==> src/rtl/perf_pkg.sv <==
// Shared types, defaults and helpers for the performance-report scheduler.
// Frame layout: header byte, NCNT counter bytes, then a mod-256 checksum of the counter bytes.
package perf_pkg;

    typedef enum logic [2:0] {
        StIdle     = 3'd0,
        StStart    = 3'd1,
        StWaitAck  = 3'd2,
        StWaitDone = 3'd3,
        StNext     = 3'd4
    } state_e;

    localparam logic [7:0]  HDR_DEFAULT  = 8'hA5;
    localparam int unsigned NCNT_DEFAULT = 6;
    localparam int unsigned MAX_NCNT     = 16;

    function automatic int unsigned frame_len(input int unsigned ncnt);
        return ncnt + 2;
    endfunction

    localparam int unsigned FRAME_LEN = frame_len(NCNT_DEFAULT);

    // Sum of the low n bytes of v, wrapping at 256; the header is never part of v.
    function automatic logic [7:0] sum8(input logic [MAX_NCNT*8-1:0] v, input int unsigned n);
        logic [7:0] s;
        s = '0;
        for (int k = 0; k < int'(MAX_NCNT); k++) begin
            if (k < int'(n)) s = s + v[8*k +: 8];
        end
        return s;
    endfunction

endpackage

==> src/rtl/perf_interval_timer.sv <==
// Free-running report interval timer: one-cycle tick every PERIOD cycles while enabled.
// Disabling holds the count at zero, so re-enabling always restarts a full period.
module perf_interval_timer #(
    parameter int unsigned PERIOD = 600
) (
    input  logic clk,
    input  logic rstn,
    input  logic en_i,
    output logic tick_o
);

    localparam int unsigned W = $clog2(PERIOD);

    logic [W-1:0] cnt_q, cnt_d;

    always_comb begin
        cnt_d  = cnt_q;
        tick_o = 1'b0;
        if (!en_i) begin
            cnt_d = '0;
        end else if (cnt_q == W'(PERIOD - 1)) begin
            tick_o = 1'b1;
            cnt_d  = '0;
        end else begin
            cnt_d = cnt_q + 1'b1;
        end
    end

    always_ff @(posedge clk or negedge rstn) begin
        if (!rstn) cnt_q <= '0;
        else       cnt_q <= cnt_d;
    end

endmodule

==> src/rtl/perf_report_sched.sv <==
// Snapshots the cache performance counters on a tick or trigger and feeds them to the UART TX
// one byte at a time with a start/busy handshake, holding at most one queued request.
module perf_report_sched
    import perf_pkg::*;
#(
    parameter int unsigned NCNT   = NCNT_DEFAULT,
    parameter int unsigned PERIOD = 600,
    parameter logic [7:0]  HDR    = HDR_DEFAULT,
    parameter int unsigned ACK_TO = 16
) (
    input  logic            clk,
    input  logic            rstn,
    input  logic            en_i,
    input  logic            trig_i,
    input  logic [NCNT*8-1:0] cnt_i,
    input  logic            tx_busy_i,
    output logic            tx_start_o,
    output logic [7:0]      tx_data_o,
    output logic            snap_o,
    output logic            frame_active_o,
    output logic [7:0]      overrun_o
);

    localparam int unsigned LAST = NCNT + 1;
    localparam int unsigned IW   = $clog2(frame_len(NCNT));
    localparam int unsigned AW   = (ACK_TO > 1) ? $clog2(ACK_TO) : 1;

    state_e              state_q, state_d;
    logic [IW-1:0]       idx_q, idx_d;
    logic [AW-1:0]       ack_q, ack_d;
    logic [NCNT*8-1:0]   snap_reg_q, snap_reg_d;
    logic [7:0]          chk_q, chk_d;
    logic [7:0]          txd_q, txd_d;
    logic [7:0]          ovr_q, ovr_d;
    logic                pend_q, pend_d;
    logic                snap_q, snap_d;
    logic                fa_q, fa_d;

    logic                tick, req, do_snap, consume;
    logic [7:0]          next_byte;
    logic [MAX_NCNT*8-1:0] cnt_ext;

    perf_interval_timer #(
        .PERIOD (PERIOD)
    ) u_timer (
        .clk    (clk),
        .rstn   (rstn),
        .en_i   (en_i),
        .tick_o (tick)
    );

    assign req = tick | trig_i;

    // Byte sent after the current index: data byte idx_q, or the checksum once past the data.
    always_comb begin
        next_byte = chk_q;
        for (int k = 0; k < int'(NCNT); k++) begin
            if (idx_q == IW'(k)) next_byte = snap_reg_q[8*k +: 8];
        end
    end

    always_comb begin
        state_d    = state_q;
        idx_d      = idx_q;
        ack_d      = ack_q;
        snap_reg_d = snap_reg_q;
        chk_d      = chk_q;
        txd_d      = txd_q;
        ovr_d      = ovr_q;
        pend_d     = pend_q;
        snap_d     = 1'b0;
        fa_d       = fa_q;
        do_snap    = 1'b0;
        consume    = 1'b0;
        cnt_ext    = '0;
        cnt_ext[NCNT*8-1:0] = cnt_i;

        unique case (state_q)
            StIdle: begin
                // A request queued on the very last cycle of a frame is served from here.
                if (req || pend_q) begin
                    do_snap = 1'b1;
                    consume = 1'b1;
                end
            end
            StStart: begin
                state_d = StWaitAck;
                ack_d   = '0;
            end
            StWaitAck: begin
                if (tx_busy_i) begin
                    state_d = StWaitDone;
                end else if (ack_q == AW'(ACK_TO - 1)) begin
                    state_d = StNext;
                end else begin
                    ack_d = ack_q + 1'b1;
                end
            end
            StWaitDone: begin
                if (!tx_busy_i) state_d = StNext;
            end
            StNext: begin
                if (idx_q != IW'(LAST)) begin
                    idx_d   = idx_q + 1'b1;
                    txd_d   = next_byte;
                    state_d = StStart;
                end else if (pend_q) begin
                    do_snap = 1'b1;
                    consume = 1'b1;
                end else begin
                    fa_d    = 1'b0;
                    state_d = StIdle;
                end
            end
            default: state_d = StIdle;
        endcase

        if (do_snap) begin
            snap_reg_d = cnt_i;
            chk_d      = sum8(cnt_ext, NCNT);
            snap_d     = 1'b1;
            fa_d       = 1'b1;
            idx_d      = '0;
            txd_d      = HDR;
            state_d    = StStart;
        end

        if (consume) pend_d = 1'b0;
        if (req && fa_q) begin
            if (pend_q && !consume) begin
                if (ovr_q != 8'hFF) ovr_d = ovr_q + 1'b1;
            end else begin
                pend_d = 1'b1;
            end
        end
    end

    always_ff @(posedge clk or negedge rstn) begin
        if (!rstn) begin
            state_q    <= StIdle;
            idx_q      <= '0;
            ack_q      <= '0;
            snap_reg_q <= '0;
            chk_q      <= '0;
            txd_q      <= '0;
            ovr_q      <= '0;
            pend_q     <= 1'b0;
            snap_q     <= 1'b0;
            fa_q       <= 1'b0;
        end else begin
            state_q    <= state_d;
            idx_q      <= idx_d;
            ack_q      <= ack_d;
            snap_reg_q <= snap_reg_d;
            chk_q      <= chk_d;
            txd_q      <= txd_d;
            ovr_q      <= ovr_d;
            pend_q     <= pend_d;
            snap_q     <= snap_d;
            fa_q       <= fa_d;
        end
    end

    assign tx_start_o     = (state_q == StStart);
    assign tx_data_o      = txd_q;
    assign snap_o         = snap_q;
    assign frame_active_o = fa_q;
    assign overrun_o      = ovr_q;

endmodule
==> config.mk <==
export PLATFORM = asap7
export DESIGN_NAME = perf_report_sched
export DESIGN_NICKNAME = d
export VERILOG_FILES = /design/src/rtl/perf_pkg.sv /design/src/rtl/perf_interval_timer.sv /design/src/rtl/perf_report_sched.sv
export SDC_FILE = /design/constraint.sdc
export NUM_CORES = 1
export LEC_CHECK = 0
export BUFFER_PORTS_ARGS = -buffer_cell BUFx2_ASAP7_75t_R
export CORE_MARGIN = 1
export CORE_UTILIZATION = 35
export CORNER = WC
export CTS_CLUSTER_SIZE = 24
export DETAILED_ROUTE_END_ITERATION = 7
export GPL_TIMING_DRIVEN = 0
export SLEW_MARGIN = 20
export SYNTH_ARGS = -nofsm -noshare
export SYNTH_HDL_FRONTEND = slang
export SYNTH_SLANG_ARGS = --single-unit
==> constraint.sdc <==
# times in ps, capacitances in fF
create_clock -name clk -period 680 [get_ports clk]
set_input_delay 68 -clock clk [delete_from_list [all_inputs] [get_ports clk]]
set_output_delay 68 -clock clk [all_outputs]
set_load 0.5 [all_outputs]
[Word-level counts from Yosys, hierarchy flattened]
Cells that the tools add are included.
Word-level totals
  register bits after elaboration: 95
Cells by class
  add/subtract/negate cells: 9
  equality and inequality tests: 21
  multiplexer cells: 38
  bitwise logic cells: 1
  reduce and logical (&&, ||, !) cells: 14
Operators by type and width (number)
  $mux W8: 9
  $add A8 B8 Y8: 5
  $mux W3: 9
  $mux W10: 2
  $pmux W3 S5: 1
  $mux W1: 13
  $eq A3 B2 Y1 const B: 4
  $add A10 B1 Y10 const B: 1
  $eq A10 B10 Y1 const B: 1
  $eq A3 B3 Y1 const B: 3
  $reduce_and A3 Y1: 3
  $add A8 B1 Y8 const B: 1
  $mux W4: 2
  $ne A2 B2 Y1 const B: 4
  $ne A4 B4 Y1 const B: 2
  $ne A8 B8 Y1 const B: 1
  $pmux W4 S2: 1
  $eq A3 B1 Y1 const B: 2
  $logic_not A3 Y1: 2
  $ne A3 B3 Y1 const B: 2
  $reduce_bool A2 Y1: 3
  $add A4 B1 Y4 const B: 1
  $eq A4 B4 Y1 const B: 1
  $reduce_and A4 Y1: 1
  8 further kinds: 9

[Logic depth before layout (Yosys ltp)]
Gate-level depths: netlist of run 1.
  depth after elaboration: 11
  depth in mapped cells: 11
  depth with buffers taken out: 11

[Cells and area by module]
From an unflattened synthesis of run 1, not the netlist that was laid out.
Second synthesis, totals
  cells, all modules: 564
  area total of the unflattened synthesis: 81.706 um^2
Modules (own cells, without submodules)
  perf_report_sched: instances 1, cells an instance 519, area an instance 74.620 um^2, sequential area each 32.222 um^2
  perf_interval_timer: instances 1, cells an instance 45, area an instance 7.086 um^2, sequential area each 3.791 um^2

[Least setup slack after synthesis of run 1]
Ideal clock, no wire load.
  path kind: input to register
  from: input cnt_i[36]
  to: register chk_q[7]
  library setup time: 34.5 ps
  arrival: 706.3 ps
  data required time: 645.5 ps
  slack: -60.9 ps
  stages on the path: 11
  buffers on the path: 0
  cell sequence: INVx1 -> FAx1 -> INVx1 -> FAx1 -> FAx1 -> OA211x2 -> OR3x1 -> MAJx2 -> MAJx2 -> XNOR2x2 -> AO21x1
On the way
  longest elaborated chain between the ends: 2
RTL lines
  start, declared: RTL line perf_report_sched.sv:15  | input logic [NCNT*8-1:0] cnt_i,
  $add A8 B8 Y8 (2 in a row): RTL line perf_pkg.sv:28  | if (k < int'(n)) s = s + v[8*k +: 8];
  end signal, assigned: RTL line perf_report_sched.sv:155  | chk_q <= chk_d;
  end, declared: RTL line perf_report_sched.sv:32  | logic [7:0] chk_q, chk_d;
No other way between the ends.
A chain may end at the register's enable or synchronous reset.

[Worst setup path after layout of run 1]
Ends and elaborated chain as after synthesis.

==> metrics.md, run 1 <==
| Metric | Value |
|---|---|
| DRT Pass-1 Iters | `3` |
| Via-per-instance ratio | `6.64` |
| Layout net count | `861` |
| PortBufs | `70` |
| DR vias | `5961` |
| Detailed placement HPWL | `1440 µm` |
| Dominant cell type by area after synthesis | `DFFASRHQNx1` |
| Crit Path Max Fanout | `4` |
| Worst r2r src | `idx_q[1]` |
| Status | `finished clean` |
| Die Area | `about 300 µm²` |
| Lkg Pwr | `0.933 µW` |
| Count of cell types in the netlist | `40` |
| Synth Instances | `about 550` |
| FFs w/ async S/R, synth | `100%` |
| Final global-route overflow total | `0` |
| Top cell type's share of synthesized area | `roughly 44%` |
| Skew final | `8.25 ps` |
| Post-DR wirelength/cell | `2.11 µm` |
| R2r worst-path depth | `8` |
| Crit path max-delay family | `adder cells` |
| DRC errors left | `0` |
| Wire length on M3 | `891 µm` |
| Final Total Pwr | `about 730 µW` |
| Post-Syn Area | `about 81 µm²` |
| RD Place Congestion | `0.566` |
| Worst hold path type | `in2async` |
| Largest net degree at the start of global routing | `33` |
| M4 wire length | `165 µm` |
| Root Buffer Master | `BUFx4` |
| Final ANT Viol Nets | `0` |
| Final core occ | `approximately 44%` |
| Leading post-synthesis cells by cell area | `DFFASRHQNx1 (44%), FAx1 (6.8%), AO21x1 (5.9%), NOR2x1 (4.8%), INVx1 (4.2%)` |
| Critical Path, Cell by Cell | `BUFx2 -> BUFx2 -> INVx2 -> FAx1 -> INVx1 -> FAx1 -> FAx1 -> BUFx3 -> OA211x2 -> OR3x1 -> MAJx2 -> MAJx2 -> XNOR2x2 -> AO21x1` |
| Slew @ Worst Pin | `173 ps` |
| Buf/Inv on CP | `5` |
| Crit start category | `input port` |
| Synthesis warning total | `1` |
| Reg2reg end | `snap_reg_q[25]` |
| Worst Path Arrival | `742 ps` |
| WP data required | `749 ps` |
| Max-slew headroom | `a little under half` |
| Vias in the first global route | `5387` |
| CTS tree | `built` |
| Setup crit end kind | `flop` |
| Share of cells above drive strength 1 | `34.2%` |
| PwrDens | `7250 mW/mm²` |
| Clk sinks | `between 90 and 100` |
| CTS Buf Count | `9` |
| Area of the core | `229 µm²` |
| Most frequent cells in the layout | `BUFx2 (135), DFFASRHQNx1 (95), TIEHIx1 (95)` |
| Clock period minus worst slack | `672 ps` |
| IR drop worst, VDD | `2080 µV` |
| Initial core utilization | `35.5%` |
| Commonest non-fill, non-tap cell in the layout | `BUFx2` |
| Placed Cells | `831` |
| Slew Viols, Final | `0` |
| Fmax | `1490 MHz` |
| Sequential fraction of the synthesis area | `44.3%` |
| Crit Path Class | `in2reg` |
| GRT Total Usage | `7.69%` |
| Final hold vios | `0` |
| Die W | `17.2 µm` |
| Maxcap violations | `0` |
| DRT M2 WL | `775 µm` |
| Fin crit share | `98.9%` |
| Non-filler instance count after layout | `898` |
| Rows | `56` |
| DRT Wirelength | `1900 µm` |
| Synthesis-to-finish area growth | `23.7%` |
| CTS Buffer Depth | `2` |
| Htree depth | `3` |
| Worst path depth | `14` |
| Starting DRT DRC Count | `74` |
| IO Count | `72` |
| CP max-delay cell | `FAx1` |
| Worst setup path end | `chk_q[7]` |
| Worst-path clk slew | `44 ps` |
| Flop2flop setup slack | `113 ps` |
| First-pass GRT wire length | `roughly 2900 µm` |
| Worst-Skew Late Latency | `99 ps` |
| FF+latch count, synth | `95` |
| Die Y | `17.2 µm` |
| Syn_area_per_cell | `0.147 µm²` |
| Antenna cells | `0` |
| Main flop type after synthesis | `DFFASRHQNx1` |
| CP dominant cell by count | `FAx1` |
| Critical Path Max Stage Delay | `106 ps` |
| CP startpoint | `cnt_i[36]` |
| Final setup viols | `0` |
## state kept, by name, summed over array words and instances, names as in the netlist
name and count:
snap_o 1, pend_q 1, idx_q 3, overrun_o 8
state_q 3, frame_active_o 1, ack_q 4, snap_reg_q 48
tx_data_o 8, chk_q 8, u_timer.cnt_q 10
## worst min-delay path: cells and delay by family
family | cells | cell delay [ps]
buffers and inverters | 3 | 82
## worst min path at each step
stage	to	slack, ps	start
after floorplan	ack_q[0]	40	rstn
after global placement	pend_q	83	frame_active_o
after detailed placement	pend_q	83	frame_active_o
after CTS	snap_reg_q[2]	1	cnt_i[2]
after global routing	snap_reg_q[12]	3	rstn
final	snap_reg_q[12]	8	rstn
## what timing repair did
action                                  in CTS  in global routing
setup buffers                                4                  7
endpoints found under the hold margin       58                 13
resized for setup                           15                  5
endpoints found under the setup margin       1                  2
hold buffers                                28                 13
pin swaps                                    8                 17
## metrics by stage
step           TNS [ps]  area (µm²)  setup slack [ps]  hold slack (ps)
2_1_floorplan     -46.2        85.7             -46.2             39.8
3_3_place_gp       -387        94.1              -154             82.9
3_5_place_dp       -433        94.7              -161             83.2
4_1_cts               0        99.1             0.348            0.955
5_1_grt           -16.2         101             -9.06             3.14
6_report              0         101              7.50             8.17
## layer usage
layer	up-vias	share of wire (%)	global-route usage [%]
M1	2119	-	-
M2	3425	41	19.2
M3	362	47	14.2
M4	55	8.7	1.86
M5	0	3.4	2.62
M6	0	0	0
M7	-	0	0
## report_power, final
part,switching (µW),total (µW),internal (µW)
clock network,45.9,77.5,31.6
logic,192,411,218
registers,40.8,242,201
## cell families (layout without fill, tap and decap cells)
kind of cell,Yosys count,in the layout,share of synthesized area (%)
other,1,95,0.0538
and+or+nand+nor,147,147,16.4
buffers and inverters,111,250,8.12
AOI/OAI and AO/OA,142,142,18.7
DFF,95,95,44.3
adders and majority gates,31,31,7.42
xor gates and xnor gates,26,26,5.12
## synth_stat cells (2+ instances only)
master,n
AND2x2,15
BUFx6f,5
OR4x1,5
AOI22x1,8
NAND2x1,22
AO221x1,4
AO32x1,5
XNOR2x2,21
AOI21x1,9
AO22x1,4
XOR2x2,5
MAJx2,4
DFFASRHQNx1,95
NOR2x1,45
OAI21x1,19
OA211x2,8
OR2x2,5
AO21x1,55
AND3x1,33
FAx1,27
AO21x2,18
AND4x1,5
OR3x1,11
INVx1,79
OA21x2,9
BUFx2,22
BUFx12f,2
## cell type report
cell class,instances,area [µm²]
Buffer,31,3.06
Tap cell,112,3.27
Clock buffer,12,1.40
Clock inverter,4,0.321
Tie cell,95,4.16
Sequential cell,95,36.0
Timing Repair Buffer,123,9.80
Multi-Input combinational cell,346,38.8
Fill cell,1128,129
Inverter,80,3.86
Power figures use the tool's default switching activity.
==> inputs of run 2 (changes only) <==
--- a/config.mk
+++ b/config.mk
@@ -5,12 +5,14 @@
 export SDC_FILE = /design/constraint.sdc
 export NUM_CORES = 1
 export LEC_CHECK = 0
-export BUFFER_PORTS_ARGS = -buffer_cell BUFx2_ASAP7_75t_R
+export CAP_MARGIN = 0
+export CORE_ASPECT_RATIO = 2
 export CORE_MARGIN = 1
 export CORE_UTILIZATION = 35
 export CORNER = WC
 export CTS_CLUSTER_SIZE = 24
 export DETAILED_ROUTE_END_ITERATION = 7
+export DONT_BUFFER_PORTS = 1
 export GPL_TIMING_DRIVEN = 0
 export SLEW_MARGIN = 20
 export SYNTH_ARGS = -nofsm -noshare
==> run 2 against run 1 <==
  * Global-route usage is 0.73 points higher
  * Die area is 1.2% higher
  * Combinational power is 6.3% lower
  * Critical path type unchanged
  * Via count is 6.9% lower
  * Register-to-register slack better by 6 ps
==> metrics.md, run 2 (synthesized netlist as in run 1, its figures left out) <==
| Metric | Value |
|---|---|
| Status | `finished clean` |
| RD Place Congestion | `0.608 (+7.3%)` |
| Htree depth | `3 (unchanged)` |
| Most frequent cells in the layout | `DFFASRHQNx1 (95), TIEHIx1 (95), INVx1 (76)` |
| Fin crit share | `100% (+1.1 points)` |
| GRT Total Usage | `8.42% (+0.73 points)` |
| Sum Neg Setup Slack | `0 ps (unchanged)` |
| Final setup viols | `0 (unchanged)` |
| DR vias | `5550 (-6.9%)` |
| Die Y | `23.6 µm (+37%)` |
| Crit Path Class | `in2reg` |
| Synthesis-to-finish area growth | `18.2%` |
| Fmax | `1470 MHz (-1.1%)` |
| R2r worst-path depth | `9 (+1)` |
| Clock period minus worst slack | `680 ps (+7.47 ps)` |
| Area of the core | `229 µm² (about the same)` |
| Slew Viols, Final | `0 (unchanged)` |
| IR drop worst, VDD | `2410 µV (+16%)` |
| Setup repair after global routing missed its margin | `true` |
| Die W | `12.8 µm (-26%)` |
| Flop2flop setup slack | `119 ps (+6 ps)` |
| Worst Path Arrival | `729 ps (-13 ps)` |
| Hold Path Sink | `snap_reg_q[13]` |
| Worst-path clk slew | `28 ps (-16 ps)` |
| Worst hold slack | `6.56 ps (-1.61 ps)` |
| Final Total Pwr | `717 µW (-1.8%)` |
| Crit Path Max Fanout | `5 (+1)` |
| Setup crit end kind | `flop` |
| Slew @ Worst Pin | `168 ps (-5.52 ps)` |
| Clk sinks | `95 (unchanged)` |
| Antenna cells | `0 (unchanged)` |
| WP data required | `729 ps (-20 ps)` |
| Share of cells above drive strength 1 | `25.8% (-8.4 points)` |
| Layout net count | `782 (-9.2%)` |
| Top reg by flops | `snap_reg_q` |
| Final ANT Viol Nets | `0 (unchanged)` |
| Reg2reg end | `snap_reg_q[23]` |
| Hold Crit Start | `cnt_i[13]` |
| PwrDens | `7450 mW/mm² (+2.8%)` |
| Die Area | `301 µm² (+1.2%)` |
| Worst hold path type | `in2reg` |
| Lkg Pwr | `0.847 µW (-9.1%)` |
| Root Buffer Master | `BUFx8` |
| First-pass GRT wire length | `3080 µm (+6.9%)` |
| Max reg flops | `48 (unchanged)` |
| Detailed placement HPWL | `1580 µm (+9.5%)` |
| IO Count | `72 (unchanged)` |
| Hold depth | `2` |
| Vias in the first global route | `5353 (-0.63%)` |
| CTS Buffer Depth | `2 (unchanged)` |
| Worst-Skew Late Latency | `82 ps (-17 ps)` |
| Final core occ | `41.9% (-1.9 points)` |
| Via-per-instance ratio | `6.43 (-3.1%)` |
| Skew final | `6.60 ps (-1.64 ps)` |
| Max-slew headroom | `47.5% (+1.7 points)` |
| Post-DR wirelength/cell | `2.36 µm (+12%)` |
| Maxcap violations | `0 (unchanged)` |
| Starting DRT DRC Count | `107 (+45%)` |
| DRT Wirelength | `2040 µm (+7.4%)` |
| PortBufs | `0 (-100%)` |
| DRT Pass-1 Iters | `3 (unchanged)` |
| Largest net degree at the start of global routing | `96 (+190%)` |
| CTS Buf Count | `9 (unchanged)` |
| Final instance area | `96.1 µm² (-4.5%)` |
| Crit start category | `input port` |
| Rows | `79 (+41%)` |
| DRC errors left | `0 (unchanged)` |
| Final hold vios | `0 (unchanged)` |
| CTS tree | `built` |
| Biggest regs | `snap_reg_q: 48 flops, u_timer.cnt_q: 10 flops` |
| Placement Cell Area | `90.3 µm² (-4.7%)` |
| Initial core utilization | `35.5% (about the same)` |
| Final global-route overflow total | `0 (unchanged)` |
| Worst r2r src | `idx_q[2]` |
==> run 2: cell types whose count changed in the layout (fill, tap and decap cells not counted), moves of 3 or more <==
cell	change
BUFx6f	-3
BUFx3	-4
INVx1	+5
INVx3	-3
BUFx8	+12
BUFx4	-9
BUFx2	-72
==> run 2: report_power, final <==
| part | internal, µW | switching, µW |
|---|---|---|
| combinational | 202 | 183 |
| clock | 44.4 | 44.4 |
| sequential | 202 | 41.1 |
==> run 2: area by class of cell <==
cell class	count	area, µm²
Clock buffer	11	1.92
Timing Repair Buffer	44	3.69
Tap cell	158	4.61
Sequential cell	95	36.0
Tie cell	95	4.16
Multi-Input combinational cell	346	38.7
Buffer	31	3.06
Inverter	80	3.75
Fill cell	1158	133
Clock inverter	3	0.233
==> run 2: routing by layer <==
layer	wire (µm)	track usage [%]	vias up	part of all wire, %
M1	-	-	1958	-
M2	614	15.6	3220	30
M3	1150	19.0	312	57
M4	164	2.72	60	8.0
M5	107	3.51	0	5.2
M6	0	0	0	0
M7	0	0	-	0
==> run 2: critical path, cell delays in order <==
cell	delay, ps
FAx1	107
FAx1	130
FAx1	109
BUFx3	46
OA211x2	49
OR3x1	52
MAJx2	47
MAJx2	48
XNOR2x2	45
AO21x1	26
==> run 2: worst max-delay path by stage <==
stage / from / end / slack (ps) / depth (start not counted)
3_3_place_gp: cnt_i[44] / chk_q[7] / -143 / 11
6_report: cnt_i[12] / chk_q[7] / 0.03 / 10
3_5_place_dp: cnt_i[44] / chk_q[7] / -145 / 11
4_1_cts: cnt_i[12] / chk_q[7] / 0.4 / 10
5_1_grt: cnt_i[12] / chk_q[7] / -26 / 10
2_1_floorplan: cnt_i[44] / chk_q[7] / -46 / 11
==> run 2: stage by stage <==
step                      cells  worst slack (ps)
after detailed placement    805              -145
after floorplan             647             -46.2
after global placement      805              -143
after global routing        863             -26.1
after CTS                   861             0.413
final                       863            0.0301
==> run 2: timing repair <==
action,in CTS,in global routing
hold endpoints to repair,133,42
endpoints found under the setup margin,1,1
cloned,0,0
pin swaps,4,0
setup buffers,3,0
hold buffers,39,1
==> inputs of run 3 (changes only) <==
--- a/config.mk
+++ b/config.mk
@@ -13,7 +13,6 @@
 export CTS_CLUSTER_SIZE = 24
 export DETAILED_ROUTE_END_ITERATION = 7
 export DONT_BUFFER_PORTS = 1
-export GPL_TIMING_DRIVEN = 0
 export SLEW_MARGIN = 20
 export SYNTH_ARGS = -nofsm -noshare
 export SYNTH_HDL_FRONTEND = slang
==> constraint.sdc (replaced) <==
# times in ps, capacitances in fF
create_clock -name clk -period 623 [get_ports clk]
set_input_delay 62.3 -clock clk [delete_from_list [all_inputs] [get_ports clk]]
set_output_delay 62.3 -clock clk [all_outputs]
set_load 0.5 [all_outputs]
==> run 3 against run 2 <==
  * The flow now finishes with violations (negative setup slack)
  * Flip-flop and latch count stayed put
  * Power grew 9.0%
  * Clock-buffer cell count rose by 1
  * Critical path type unchanged
  * Largest power group unchanged
  * Highest routed layer unchanged
==> metrics.md, run 3 (synthesized netlist as in run 1, its figures left out) <==
| Metric | Value |
|---|---|
| Status | `complete, but fails checks` |
| Failing checks | `negative setup slack` |
| Synthesis-to-finish area growth | `18.8%` |
| Final ANT Viol Nets | `0 (unchanged)` |
| Crit Path Class | `in2reg` |
| Critical Path, Cell by Cell | `FAx1 -> FAx1 -> BUFx3 -> FAx1 -> OA211x2 -> OR3x1 -> MAJx2 -> MAJx2 -> XNOR2x2 -> AO21x1` |
| Final setup viols | `4 (+4)` |
| PnR worst setup slack | `-65.0 ps (-65.0 ps)` |
| Buf/Inv on CP | `1 (unchanged)` |
| Post-DR wirelength/cell | `2.26 µm (-4.3%)` |
| Root Buffer Master | `BUFx8` |
| Vias in the first global route | `5455 (+1.9%)` |
| Die Area | `301 µm² (unchanged)` |
| Critical Path Max Stage Delay | `125 ps (-5 ps)` |
| CTS Buf Count | `9 (unchanged)` |
| Die W | `12.8 µm (unchanged)` |
| IR drop worst, VDD | `2770 µV (+15%)` |
| Worst Path Arrival | `739 ps (+9 ps)` |
| Biggest regs | `snap_reg_q: 48 flops, u_timer.cnt_q: 10 flops` |
| Hold depth | `2 (unchanged)` |
| Crit path max-delay family | `adder cells` |
| Skew final | `6.84 ps (+0.232 ps)` |
| Slew @ Worst Pin | `237 ps (+68.9 ps)` |
| Crit start category | `input port` |
| Max reg flops | `48 (unchanged)` |
| Max-slew headroom | `26.0% (-22 points)` |
| M4 wire length | `154 µm (-6.1%)` |
| Final global-route overflow total | `0 (unchanged)` |
| Die Y | `23.6 µm (unchanged)` |
| Wire length on M3 | `1130 µm (-2.0%)` |
| Area of the core | `229 µm² (unchanged)` |
| Worst-Skew Late Latency | `82 ps (about the same)` |
| Share of cells above drive strength 1 | `27.6% (+1.8 points)` |
| Setup repair after global routing missed its margin | `true` |
| DRT Pass-1 Iters | `4 (+1)` |
| Setup crit end kind | `flop` |
| CP dominant cell by count | `FAx1` |
| Fin crit share | `110%` |
| Most frequent cells in the layout | `DFFASRHQNx1 (95), TIEHIx1 (95), BUFx2 (72)` |
| Initial core utilization | `35.5% (unchanged)` |
| Worst hold slack | `6.60 ps (+0.0430 ps)` |
| First-pass GRT wire length | `3060 µm (-0.46%)` |
| Worst hold path type | `in2reg` |
| Hold Crit Start | `tx_busy_i` |
| Worst r2r src | `state_q[0]` |
| GRT Total Usage | `8.29% (-0.13 points)` |
| Clock period minus worst slack | `688 ps` |
| Starting DRT DRC Count | `118 (+10%)` |
| Slew Viols, Final | `0 (unchanged)` |
| WP data required | `674 ps (-56 ps)` |
| Via-per-instance ratio | `6.32 (-1.7%)` |
| DR vias | `5512 (-0.68%)` |
| PortBufs | `0 (unchanged)` |
| R2r worst-path depth | `7 (-2)` |
| Htree depth | `3 (unchanged)` |
| Clk sinks | `95 (unchanged)` |
| Antenna cells | `0 (unchanged)` |
| Worst-path clk slew | `28 ps (about the same)` |
| Detailed placement HPWL | `1470 µm (-6.8%)` |
| CTS tree | `built` |
| DRT Wirelength | `1970 µm (-3.3%)` |
| Hold Path Sink | `ack_q[1]` |
| Fmax | `roughly 1500 MHz` |
| Layout net count | `789 (+0.90%)` |
| Reg2reg end | `tx_data_o[4]` |
| CTS Buffer Depth | `2 (unchanged)` |
| Largest net degree at the start of global routing | `96 (unchanged)` |
| Rows | `79 (unchanged)` |
| Pre-CTS setup slack | `-165 ps (-20.6 ps)` |
| DRT M2 WL | `603 µm (-1.8%)` |
| Sum Neg Setup Slack | `-181 ps (-181 ps)` |
| DRC errors left | `0 (unchanged)` |
| Maxcap violations | `0 (unchanged)` |
| Final hold vios | `0 (unchanged)` |
| Crit Path Max Fanout | `4 (-1)` |
| Flop2flop setup slack | `69 ps (-50 ps)` |
| PwrDens | `8080 mW/mm² (+8.4%)` |
| Top reg by flops | `snap_reg_q` |
| IO Count | `72 (unchanged)` |
| CP max-delay cell | `FAx1` |
| Lkg Pwr | `0.824 µW (-2.7%)` |
| # fillers | `1136 (-1.9%)` |
| RD Place Congestion | `0.546 (-10%)` |
==> run 3: power breakdown <==
| part | internal (µW) | switching [µW] | leakage, µW |
|---|---|---|---|
| clock | 56.2 | 52.1 | 0.0477 |
| sequential | 220 | 45.8 | 0.222 |
| combinational | 213 | 194 | 0.555 |
| total | 489 | 291 | 0.824 |
==> run 3: cell type report <==
| cell class | instances | area (µm²) | area share (%) |
|---|---|---|---|
| Tie cell | 95 | 4.16 | 4.30 |
| Sequential cell | 95 | 36.0 | 37.2 |
| Tap cell | 158 | 4.61 | 4.76 |
| Multi-Input combinational cell | 346 | 38.7 | 40.0 |
| Timing Repair Buffer | 82 | 6.27 | 6.48 |
| Clock inverter | 4 | 0.802 | 0.829 |
| Inverter | 80 | 3.99 | 4.13 |
| Clock buffer | 12 | 2.16 | 2.23 |
==> run 3: stage by stage <==
step           cells  utilization, %  power [µW]  cell area, µm²
2_1_floorplan    647               -         623            85.9
3_3_place_gp     799            39.0         656            89.4
3_5_place_dp     799            39.0         662            89.4
4_1_cts          871            42.2         783            96.6
5_1_grt          872            42.2         812            96.7
6_report         872            42.2         781            96.7
==> run 3: repair_timing <==
item                       in CTS  in global routing
hold buffers                   52                  1
setup endpoints to repair       4                  4
hold endpoints to repair      151                  1
pin swaps                       3                  0
setup buffers                   4                  0
==> run 3: per-layer routing <==
metal | up-vias | share of wire, % | GRT usage, %
M7 | - | 0 | 0
M5 | 0 | 4.3 | 3.05
M3 | 313 | 57 | 19.0
M4 | 60 | 7.8 | 2.49
M2 | 3164 | 31 | 15.6
M6 | 0 | 0 | 0
M1 | 1975 | - | -
==> run 3: how the worst max path moves through the flow <==
stage | from | to | slack (ps) | depth (start not counted)
final | cnt_i[11] | chk_q[7] | -65 | 10
after global routing | cnt_i[11] | chk_q[7] | -79 | 10
after CTS | cnt_i[11] | chk_q[7] | -61 | 10
after detailed placement | cnt_i[44] | chk_q[7] | -165 | 12
after global placement | cnt_i[3] | chk_q[7] | -172 | 10
after floorplan | cnt_i[44] | chk_q[7] | -96 | 11
